`src/rtl/evt_sched_pkg.sv`:
```
// Shared types and helpers for the evt_sched event/delay process scheduler.
package evt_sched_pkg;

    typedef enum logic [1:0] {
        RUN      = 2'd0,
        WAIT_EVT = 2'd1,
        WAIT_DLY = 2'd2
    } proc_state_e;

    function automatic int evt_w(input int nevt);
        return (nevt <= 1) ? 1 : $clog2(nevt);
    endfunction

endpackage

```
`src/rtl/evt_sched_proc.sv`:
```
// One process slot: RUN / WAIT_EVT / WAIT_DLY FSM with latched event id and delay counter.
module evt_sched_proc
    import evt_sched_pkg::*;
#(
    parameter int NEVT  = 4,
    parameter int EVT_W = 2,
    parameter int DLY_W = 24
) (
    input  logic             clk,
    input  logic             rst_n,
    input  logic             wait_vld,
    input  logic [EVT_W-1:0] wait_evt,
    input  logic             dly_vld,
    input  logic [DLY_W-1:0] dly_val,
    input  logic [NEVT-1:0]  fire,
    output proc_state_e      state,
    output logic             wake,
    output logic             blocked
);

    proc_state_e      state_q, state_d;
    logic [EVT_W-1:0] evt_q, evt_d;
    logic [DLY_W-1:0] cnt_q, cnt_d;
    logic             wake_q, wake_d;
    logic             blocked_q, blocked_d;
    logic             hit_s, short_dly_s, dly_done_s;

    // Ids outside 0..NEVT-1 never match, so such a wait blocks until reset.
    always_comb begin
        hit_s = 1'b0;
        for (int e = 0; e < NEVT; e++) begin
            hit_s = hit_s | (fire[e] & (evt_q == EVT_W'(e)));
        end
    end

    assign short_dly_s = (dly_val <= DLY_W'(1));
    assign dly_done_s  = (cnt_q <= DLY_W'(1));

    // Next-state logic; delays of 0 or 1 wake next cycle without visibly blocking.
    always_comb begin
        state_d = state_q;
        evt_d   = evt_q;
        cnt_d   = cnt_q;
        case (state_q)
            RUN: begin
                if (wait_vld) begin
                    state_d = WAIT_EVT;
                    evt_d   = wait_evt;
                end else if (dly_vld && !short_dly_s) begin
                    state_d = WAIT_DLY;
                    cnt_d   = dly_val - DLY_W'(1);
                end else begin
                    state_d = RUN;
                end
            end
            WAIT_EVT: begin
                if (hit_s) begin
                    state_d = RUN;
                    evt_d   = '0;
                end else begin
                    state_d = WAIT_EVT;
                end
            end
            WAIT_DLY: begin
                if (dly_done_s) begin
                    state_d = RUN;
                    cnt_d   = '0;
                end else begin
                    cnt_d   = cnt_q - DLY_W'(1);
                end
            end
            default: begin
                state_d = RUN;
                evt_d   = '0;
                cnt_d   = '0;
            end
        endcase
    end

    // Output logic: wake pulses in the cycle the slot returns to RUN.
    always_comb begin
        wake_d    = 1'b0;
        blocked_d = (state_d != RUN);
        case (state_q)
            RUN:      wake_d = ~wait_vld & dly_vld & short_dly_s;
            WAIT_EVT: wake_d = hit_s;
            WAIT_DLY: wake_d = dly_done_s;
            default:  wake_d = 1'b0;
        endcase
    end

    // State and registered outputs.
    always_ff @(posedge clk or negedge rst_n) begin
        if (!rst_n) begin
            state_q   <= RUN;
            evt_q     <= '0;
            cnt_q     <= '0;
            wake_q    <= 1'b0;
            blocked_q <= 1'b0;
        end else begin
            state_q   <= state_d;
            evt_q     <= evt_d;
            cnt_q     <= cnt_d;
            wake_q    <= wake_d;
            blocked_q <= blocked_d;
        end
    end

    assign state   = state_q;
    assign wake    = wake_q;
    assign blocked = blocked_q;

endmodule

```
`src/rtl/evt_sched.sv`:
```
// Event scheduler top: NPROC slots, trigger decode, optional deadlock detect.
// Define EVT_SCHED_DEADLOCK_EN to build deadlock detection; otherwise deadlock is 0.
module evt_sched
    import evt_sched_pkg::*;
#(
    parameter int NPROC = 3,
    parameter int NEVT  = 4,
    parameter int DLY_W = 24
) (
    input  logic                          clk,
    input  logic                          rst_n,
    input  logic [NPROC-1:0]              wait_vld,
    input  logic [NPROC*evt_w(NEVT)-1:0]  wait_evt,
    input  logic [NPROC-1:0]              dly_vld,
    input  logic [NPROC*DLY_W-1:0]        dly_val,
    input  logic [NPROC-1:0]              trig_vld,
    input  logic [NPROC*evt_w(NEVT)-1:0]  trig_evt,
    output logic [NPROC-1:0]              wake,
    output logic [NPROC-1:0]              blocked,
    output logic [NEVT-1:0]               evt_fired,
    output logic                          deadlock
);

    localparam int EVT_W = evt_w(NEVT);

    proc_state_e      state_s [NPROC];
    logic [NPROC-1:0] run_s;
    logic [NEVT-1:0]  evt_fired_d, evt_fired_q;

    // Only RUN slots may fire; out-of-range ids drop out of the decode.
    always_comb begin
        run_s       = '0;
        evt_fired_d = '0;
        for (int p = 0; p < NPROC; p++) begin
            run_s[p] = (state_s[p] == RUN);
            for (int e = 0; e < NEVT; e++) begin
                evt_fired_d[e] = evt_fired_d[e] |
                    (trig_vld[p] & run_s[p] & (trig_evt[p*EVT_W +: EVT_W] == EVT_W'(e)));
            end
        end
    end

    for (genvar g = 0; g < NPROC; g++) begin : g_proc
        evt_sched_proc #(
            .NEVT  (NEVT),
            .EVT_W (EVT_W),
            .DLY_W (DLY_W)
        ) u_proc (
            .clk      (clk),
            .rst_n    (rst_n),
            .wait_vld (wait_vld[g]),
            .wait_evt (wait_evt[g*EVT_W +: EVT_W]),
            .dly_vld  (dly_vld[g]),
            .dly_val  (dly_val[g*DLY_W +: DLY_W]),
            .fire     (evt_fired_d),
            .state    (state_s[g]),
            .wake     (wake[g]),
            .blocked  (blocked[g])
        );
    end

    // Event-fired pulses, one cycle after the honoured triggers.
    always_ff @(posedge clk or negedge rst_n) begin
        if (!rst_n) begin
            evt_fired_q <= '0;
        end else begin
            evt_fired_q <= evt_fired_d;
        end
    end

    assign evt_fired = evt_fired_q;

`ifdef EVT_SCHED_DEADLOCK_EN
    logic deadlock_d, deadlock_q;

    // Deadlock when every slot is parked on an event.
    always_comb begin
        deadlock_d = 1'b1;
        for (int p = 0; p < NPROC; p++) begin
            deadlock_d = deadlock_d & (state_s[p] == WAIT_EVT);
        end
    end

    // Deadlock flag register.
    always_ff @(posedge clk or negedge rst_n) begin
        if (!rst_n) begin
            deadlock_q <= 1'b0;
        end else begin
            deadlock_q <= deadlock_d;
        end
    end

    assign deadlock = deadlock_q;
`else
    assign deadlock = 1'b0;
`endif

endmodule

```
`config.mk`:
```
export PLATFORM = asap7
export DESIGN_NAME = evt_sched
export DESIGN_NICKNAME = d
export VERILOG_FILES = /design/src/rtl/evt_sched_pkg.sv /design/src/rtl/evt_sched_proc.sv /design/src/rtl/evt_sched.sv
export SDC_FILE = /design/constraint.sdc
export NUM_CORES = 1
export LEC_CHECK = 0
export ABC_AREA = 1
export BUFFER_PORTS_ARGS = -buffer_cell BUFx2_ASAP7_75t_R
export CORE_MARGIN = 3
export CORE_UTILIZATION = 50
export CORNER = TC
export CTS_CLUSTER_SIZE = 24
export DETAILED_ROUTE_END_ITERATION = 8
export PLACE_DENSITY = 0.83
export SLEW_MARGIN = 20
export SYNTH_ARGS = -nofsm -noshare
export SYNTH_HDL_FRONTEND = slang
export SYNTH_SLANG_ARGS = --single-unit
```
`constraint.sdc`:
```
# times in ps, capacitances in fF
create_clock -name clk -period 330 [get_ports clk]
set_input_delay 33 -clock clk [delete_from_list [all_inputs] [get_ports clk]]
set_output_delay 33 -clock clk [all_outputs]
set_load 1 [all_outputs]
```
==> results by group, run 1 <==
STA
  – RSZ-0062 raised after global routing: no
  – Rel. slew slack: 50.4%
  – Maximum clock rate: 3130 MHz
  – Slew Limit Fails: 0
  – Min Tclk post-route: 320 ps
  – Clk_skew: 5.34 ps
  – Worst-Margin Slew: 159 ps
  – Final setup fails: 0
  – Hold Violations, Final: 0
  – Final Cycle Share: 96.8%
  – Setup_tns: 0 ps

Critical path
  – Critical path data required time: about 380 ps
  – Crit path max fanout: 4
  – Launch point of the worst reg-to-reg path: g_proc[0].u_proc.cnt_q[5]
  – CP max stage delay: ~80 ps
  – Critical Path AT: 369 ps
  – Crit path cell chain: NAND2x2 > NOR2x2 > NAND2x2 > NOR2x1 > NAND2x1 > NOR2x1 > AND2x2 > XOR2x2 > NAND2x1 > NAND2x1
  – Flop-to-flop setup slack: 10 ps
  – Crit Path Category: flop to flop
  – Slowest CP cell: DFFASRHQNx1
  – Most common cell on crit path: NAND2x1
  – CP Capture Type: flop
  – Worst r2r dst: g_proc[0].u_proc.cnt_q[14]
  – Startpoint types: flop
  – Worst r2r path cells: 10

Global route
  – Overflow after GRT: 0
  – GRT Total Usage: 6.86%
  – Largest net degree at the start of global routing: 43
  – Vias in the first global route: 9098
  – First-pass GRT wire length: 4400 um

CTS
  – CTS tree: done
  – CTS H-tree depth: 3
  – Worst skew pair latency: 68 ps
  – Total CTS buffers: 9
  – Clk root buf: BUFx4
  – Clk buf depth: 2
  – Clk slew on worst S/H paths: 29 ps
  – Clock sink count: 94

Logic synthesis
  – Asr flop ratio synth: 100%
  – Syn avg cell area: 0.122 um^2
  – Register area share after synthesis: between 20% and 30%
  – Top FF cell, synth: DFFASRHQNx1
  – Flop and latch count out of synthesis: 94
  – Library cells used by synthesis: 42
  – Area of the mapped netlist: 129 um^2
  – Cells after Synth: 1059
  – Synth Warn #: 1

Final layout
  – Ant diodes: 0
  – Area growth, synth to finish: 14.8%
  – Layout cell share with drive strength beyond 1: between 20% and 30%
  – Most common cell after layout, fill and taps aside: INVx1
  – Most frequent cells in the layout: INVx1 (145), NAND2x1 (133), BUFx2 (127)
  – Nets@finish: 1392

Detailed routing
  – WL final: 2780 um
  – Routed length per instance: roughly 2.0 um
  – 1st-pass router iterations: 4
  – Vias: a little under 10000
  – Vias per Instance: 6.86
  – Final ANT Viol Nets: 0
  – Initial DRC Count: 209
  – Post-route DRC: 0

Worst hold path
  – Hold Crit Class: input port to flop
  – Hold path depth: 4
  – Beginning of the worst hold path: dly_val[11]
  – WHS Endpoint: g_proc[0].u_proc.cnt_q[11]

Placement
  – GPL Wtd Cong: 0.558
  – Detail Placement HPWL: 2330 um
  – PortBufs: 104

Die
  – Core area: 251 um^2
  – Rows: 58
  – Die Area: 488 um^2
  – IO Pins: around 110
  – Starting Density: between 50% and 60%
  – DIE HEIGHT: 22.1 um
  – Die width: 22.1 um

Power and ir drop
  – Max VDD drop: 0.00561 V
  – Leakage: 0.112 uW
  – Pwr Total: 1680 uW
  – Power Dens Cells: 11300 mW/mm^2

Run
  – Max_cap viols: 0

Run status
  – Status: finished clean
critical path, delay by kind of cell (launching register included):
family / cells / cell delay, ps
flip-flops: 1 / 81
AND/OR/NAND/NOR: 9 / 185
XOR/XNOR: 1 / 34
how the worst max path moves through the flow:
| stage | start | to | slack [ps] | cells after the start |
|---|---|---|---|---|
| after floorplan | g_proc[0].u_proc.cnt_q[1] | g_proc[0].u_proc.cnt_q[14] | 24 | 10 |
| final | g_proc[0].u_proc.cnt_q[5] | g_proc[0].u_proc.cnt_q[14] | 10 | 10 |
| after global placement | g_proc[0].u_proc.cnt_q[5] | g_proc[0].u_proc.cnt_q[3] | 18 | 10 |
| after global routing | g_proc[0].u_proc.cnt_q[5] | g_proc[0].u_proc.cnt_q[14] | 0.4 | 10 |
| after detailed placement | g_proc[0].u_proc.cnt_q[5] | g_proc[0].u_proc.cnt_q[3] | 10 | 10 |
| after CTS | g_proc[0].u_proc.cnt_q[5] | g_proc[0].u_proc.cnt_q[3] | 7 | 10 |
Yosys cell counts (9+ instances only):
library cell | count | area (um^2)
INVx1 | 145 | 6.34
XNOR2x2 | 13 | 2.08
OR2x2 | 9 | 0.787
OR3x1 | 14 | 1.22
NOR3x1 | 11 | 1.76
NOR2x2 | 12 | 1.75
NOR2x1 | 108 | 9.45
AND4x1 | 22 | 2.25
AO21x1 | 69 | 6.04
NAND2x2 | 13 | 1.90
AND3x1 | 26 | 2.27
OAI21x1 | 93 | 10.8
DFFASRHQNx1 | 94 | 35.6
OA21x2 | 33 | 3.37
AND2x2 | 51 | 4.46
AOI21x1 | 63 | 7.35
XOR2x2 | 30 | 4.81
OAI22x1 | 11 | 1.60
BUFx2 | 20 | 1.46
NAND3x1 | 39 | 6.25
NAND2x1 | 134 | 11.7
cell type report:
type                    count  area (um^2)
fillers                  1368          103
multi-input cells         774         83.4
flip-flops and latches     94         35.6
repair buffers            166         13.0
inverters                 157         7.23
tie cells                  95         4.16
well taps                 116         3.38
clock buffers              12         1.37
clock inverters             4        0.350
metal layers:
layer	GRT usage, %	vias to the layer above	wire length (um)
M5	2.41	0	135
M4	2.44	102	332
M3	13.6	567	1340
M6	0	0	0
M7	0	-	0
M2	15.0	5246	971
M1	-	3811	-
per-stage QoR:
stage               util [%]  worst slack, ps  hold slack (ps)  instances  instance area, um^2
global placement        57.7             18.2             54.1       1379                  145
floorplan                  -             23.6             11.8       1152                  133
detailed placement      57.7             10.3             55.5       1379                  145
CTS                     59.1             7.46            0.478       1417                  148
global route            59.1            0.368             1.44       1418                  149
finish                  59.1             10.4             4.22       1418                  149
flip-flops by register name (all words and copies together), names as in the netlist:
name,flops
g_proc.u_proc.wake,3
g_proc.u_proc.cnt_q,72
evt_fired,4
g_proc.u_proc.evt_q,6
g_proc.u_proc.blocked,3
g_proc.u_proc.state,6
kinds of logic (layout without fill, tap and decap cells):
logic type,count (synthesis),count (layout),synth area share (%)
and+or+nand+nor,449,449,35.2
buffers and inverters,189,339,7.97
AOI/OAI and AO/OA,281,281,23.8
xor gates and xnor gates,44,44,5.47
DFF,94,94,27.5
other,2,95,0.0676
what timing repair did:
action | CTS | global route
endpoints found under the setup margin | 0 | 3
hold endpoints to repair | 65 | 1
gates resized for setup | 0 | 2
hold buffers | 22 | 1
setup buffers | 0 | 0
report_power, final:
part           internal, uW  switching [uW]  leakage, uW
combinational           399             566       0.0944
sequential              410            99.3       0.0160
clock                  81.4             122      0.00210
Power figures use the tool's default switching activity.
==> run 2, diff against run 1 <==
--- a/config.mk
+++ b/config.mk
@@ -6,7 +6,7 @@
 export NUM_CORES = 1
 export LEC_CHECK = 0
 export ABC_AREA = 1
-export BUFFER_PORTS_ARGS = -buffer_cell BUFx2_ASAP7_75t_R
+export BUFFER_PORTS_ARGS = -buffer_cell BUFx3_ASAP7_75t_R
 export CORE_MARGIN = 3
 export CORE_UTILIZATION = 50
 export CORNER = TC
@@ -16,4 +16,6 @@
 export SLEW_MARGIN = 20
 export SYNTH_ARGS = -nofsm -noshare
 export SYNTH_HDL_FRONTEND = slang
+export SYNTH_HIERARCHICAL = 1
+export SYNTH_MINIMUM_KEEP_SIZE = 0
 export SYNTH_SLANG_ARGS = --single-unit
==> results by group, run 2 <==
Run status
  – Status: finished clean

STA
  – RSZ-0062 raised after global routing: no
  – Hold WS: 2.52 ps (-1.70 ps)
  – Setup_tns: 0 ps (unchanged)
  – Final Cycle Share: 95.8% (-1.0 points)
  – Min Tclk post-route: 316 ps (-3.30 ps)
  – Maximum clock rate: 3160 MHz (+1.0%)
  – Final setup fails: 0 (unchanged)
  – Slew Limit Fails: 0 (unchanged)
  – Clk_skew: 6.91 ps (+1.57 ps)
  – Worst-Margin Slew: 140 ps (-18.9 ps)
  – Hold Violations, Final: 0 (unchanged)
  – Rel. slew slack: 56.3% (+5.9 points)

Die
  – Starting Density: 51.1% (-0.40 points)
  – Core area: 295 um^2 (+17%)
  – DIE HEIGHT: 23.4 um (+5.8%)
  – IO Pins: 106 (unchanged)
  – Die width: 23.4 um (+5.8%)
  – Die Area: 546 um^2 (+12%)
  – Rows: 63 (+8.6%)

Placement
  – PortBufs: 104 (unchanged)
  – Detail Placement HPWL: 2760 um (+18%)
  – GPL Wtd Cong: 0.592 (+6.2%)

CTS
  – Total CTS buffers: 9 (unchanged)
  – Post-CTS Resized: 0 (unchanged)
  – Clk buf depth: 2 (unchanged)
  – CTS tree: done
  – CTS H-tree depth: 3 (unchanged)
  – Worst skew pair latency: 69 ps (about the same)
  – Postcts setup bufs: 0 (unchanged)
  – Clock sink count: 94 (unchanged)
  – Clk root buf: BUFx4
  – Clk slew on worst S/H paths: 32 ps (+3 ps)

Critical path
  – CP startpoint: g_proc[1].u_proc/cnt_q[10]
  – CP Capture Type: flop
  – Startpoint types: flop
  – Flop-to-flop setup slack: 14 ps (+3 ps)
  – Worst r2r path cells: 8 (-2)
  – Launch point of the worst reg-to-reg path: g_proc[1].u_proc/cnt_q[10]
  – Critical path data required time: 379 ps (about the same)
  – Crit path to: g_proc[1].u_proc/cnt_q[1]
  – Critical Path AT: 366 ps (-4 ps)
  – Crit path max fanout: 7 (+3)
  – Crit Path Category: flop to flop
  – Worst r2r dst: g_proc[1].u_proc/cnt_q[1]

Logic synthesis
  – Post-synth top cells: INVx1 (168), NOR2x1 (165), NAND2x1 (163)
  – Most frequent cell after synthesis: INVx1
  – Library cells used by synthesis: 30 (-29%)
  – Top FF cell, synth: DFFASRHQNx1
  – Synth Warn #: 35 (+34)
  – Syn avg cell area: 0.121 um^2 (-1.0%)
  – Area of the mapped netlist: 151 um^2 (+16%)
  – Top area cells in the synthesized netlist: DFFASRHQNx1 (24%), NOR2x1 (9.6%), NAND2x1 (9.5%)
  – Register area share after synthesis: 23.6% (-3.9 points)
  – Flop and latch count out of synthesis: 94 (unchanged)
  – Yosys top cell area share: 23.6% (-3.9 points)
  – Cells after Synth: 1246 (+18%)
  – Leading area contributor after synthesis: DFFASRHQNx1
  – Asr flop ratio synth: 100% (unchanged)

Final layout
  – Biggest register: g_proc.u_proc/cnt_q
  – Nets@finish: 1581 (+14%)
  – Layout cell share with drive strength beyond 1: 27.4% (-0.90 points)
  – Most common cell after layout, fill and taps aside: INVx1
  – Fin util: 58.0% (-1.1 points)
  – Fillers: 1497 (+9.4%)
  – Area growth, synth to finish: 13.5%
  – Most frequent cells in the layout: INVx1 (168), NOR2x1 (165), NAND2x1 (163)
  – Ant diodes: 0 (unchanged)
  – Largest register FFs: 72 (unchanged)

Power and ir drop
  – Power Dens Cells: 15900 mW/mm^2 (+40%)
  – Max VDD drop: 0.00545 V (-3.0%)
  – Leakage: 0.117 uW (+4.1%)
  – Pwr Total: 2710 uW (+62%)

Detailed routing
  – Post-route DRC: 0 (unchanged)
  – Routed length on M3: 1610 um (+20%)
  – 1st-pass router iterations: 4 (unchanged)
  – Routed length per instance: 2.02 um (+2.9%)
  – WL final: 3260 um (+17%)
  – Vias per Instance: 6.79 (-1.0%)
  – WL M2: 1150 um (+18%)
  – DR WL M4: 393 um (+18%)
  – Vias: 11000 (+13%)
  – Uppermost routed layer: M6
  – Final ANT Viol Nets: 0 (unchanged)
  – Initial DRC Count: 147 (-30%)

Worst hold path
  – Hold Crit Class: input port to async pin

Global route
  – Largest net degree at the start of global routing: 47 (+9.3%)
  – Vias in the first global route: 10400 (+14%)
  – First-pass GRT wire length: 5130 um (+17%)
  – Overflow after GRT: 0 (unchanged)
  – GRT Total Usage: 7.26% (+0.40 points)

Run
  – Max_cap viols: 0 (unchanged)
==> run 2: power breakdown <==
part           switching (uW)  total (uW)  internal, uW  leakage [uW]
Sequential                185         705           519        0.0156
Combinational            1060        1800           746        0.0992
Clock                     121         207          85.7       0.00217
==> run 2: worst min path at each step <==
stage / start / end / slack (ps) / cells after the start
final: rst_n / g_proc[0].u_proc/cnt_q[17] / 3 / 3
after detailed placement: rst_n / g_proc[1].u_proc/cnt_q[2] / 51 / 1
after CTS: dly_val[11] / g_proc[0].u_proc/cnt_q[11] / 0.8 / 5
after floorplan: rst_n / evt_fired[0] / 12 / 0
after global routing: dly_val[61] / g_proc[2].u_proc/cnt_q[13] / 0.1 / 4
after global placement: rst_n / g_proc[1].u_proc/cnt_q[2] / 51 / 1
==> run 2: repair_timing <==
action / CTS / global route
hold buffers: 24 / 1
setup endpoints to repair: 0 / 0
hold endpoints to repair: 53 / 1
==> run 2: cell type report <==
class,instances,area (um^2),area share [%]
multi-input combinational,933,102,59.7
sequential,94,35.6,20.8
timing repair buffer,179,15.7,9.18
inverter,174,7.74,4.53
tie,95,4.16,2.43
tap,126,3.67,2.15
clock buffer,13,1.47,0.861
clock inverter,3,0.496,0.290
==> run 2: logic make-up (layout without fill, tap and decap cells) <==
family	count (synthesis)	count (layout)	synth area share (%)
other cells	5	95	0.145
buf+inv	214	369	8.41
simple gates	597	597	41.3
compound gates	285	285	21.1
xor+xnor	51	51	5.43
flops	94	94	23.6
==> run 2: metrics by stage <==
step | std cells | setup slack [ps] | cell area, um^2
floorplan | 1336 | 11.9 | 155
global placement | 1576 | 31.0 | 167
detailed placement | 1576 | 23.7 | 167
CTS | 1616 | 18.2 | 171
global route | 1617 | 2.98 | 171
finish | 1617 | 13.7 | 171
==> run 2: worst max-delay path: stages, from the launching register on <==
cell and delay [ps]:
DFFASRHQNx1 77, NAND2x1 33, NOR2x1 36, NAND2x1 30
NOR2x1 20, AOI21x1 29, BUFx6f 31, AO21x1 20
AO21x1 18
==> run 2: layer usage <==
layer | GRT usage, % | up-vias
M7 | 0 | -
M6 | 0 | 0
M5 | 1.87 | 2
M4 | 2.59 | 81
M3 | 15.1 | 564
M2 | 15.6 | 5984
M1 | - | 4345
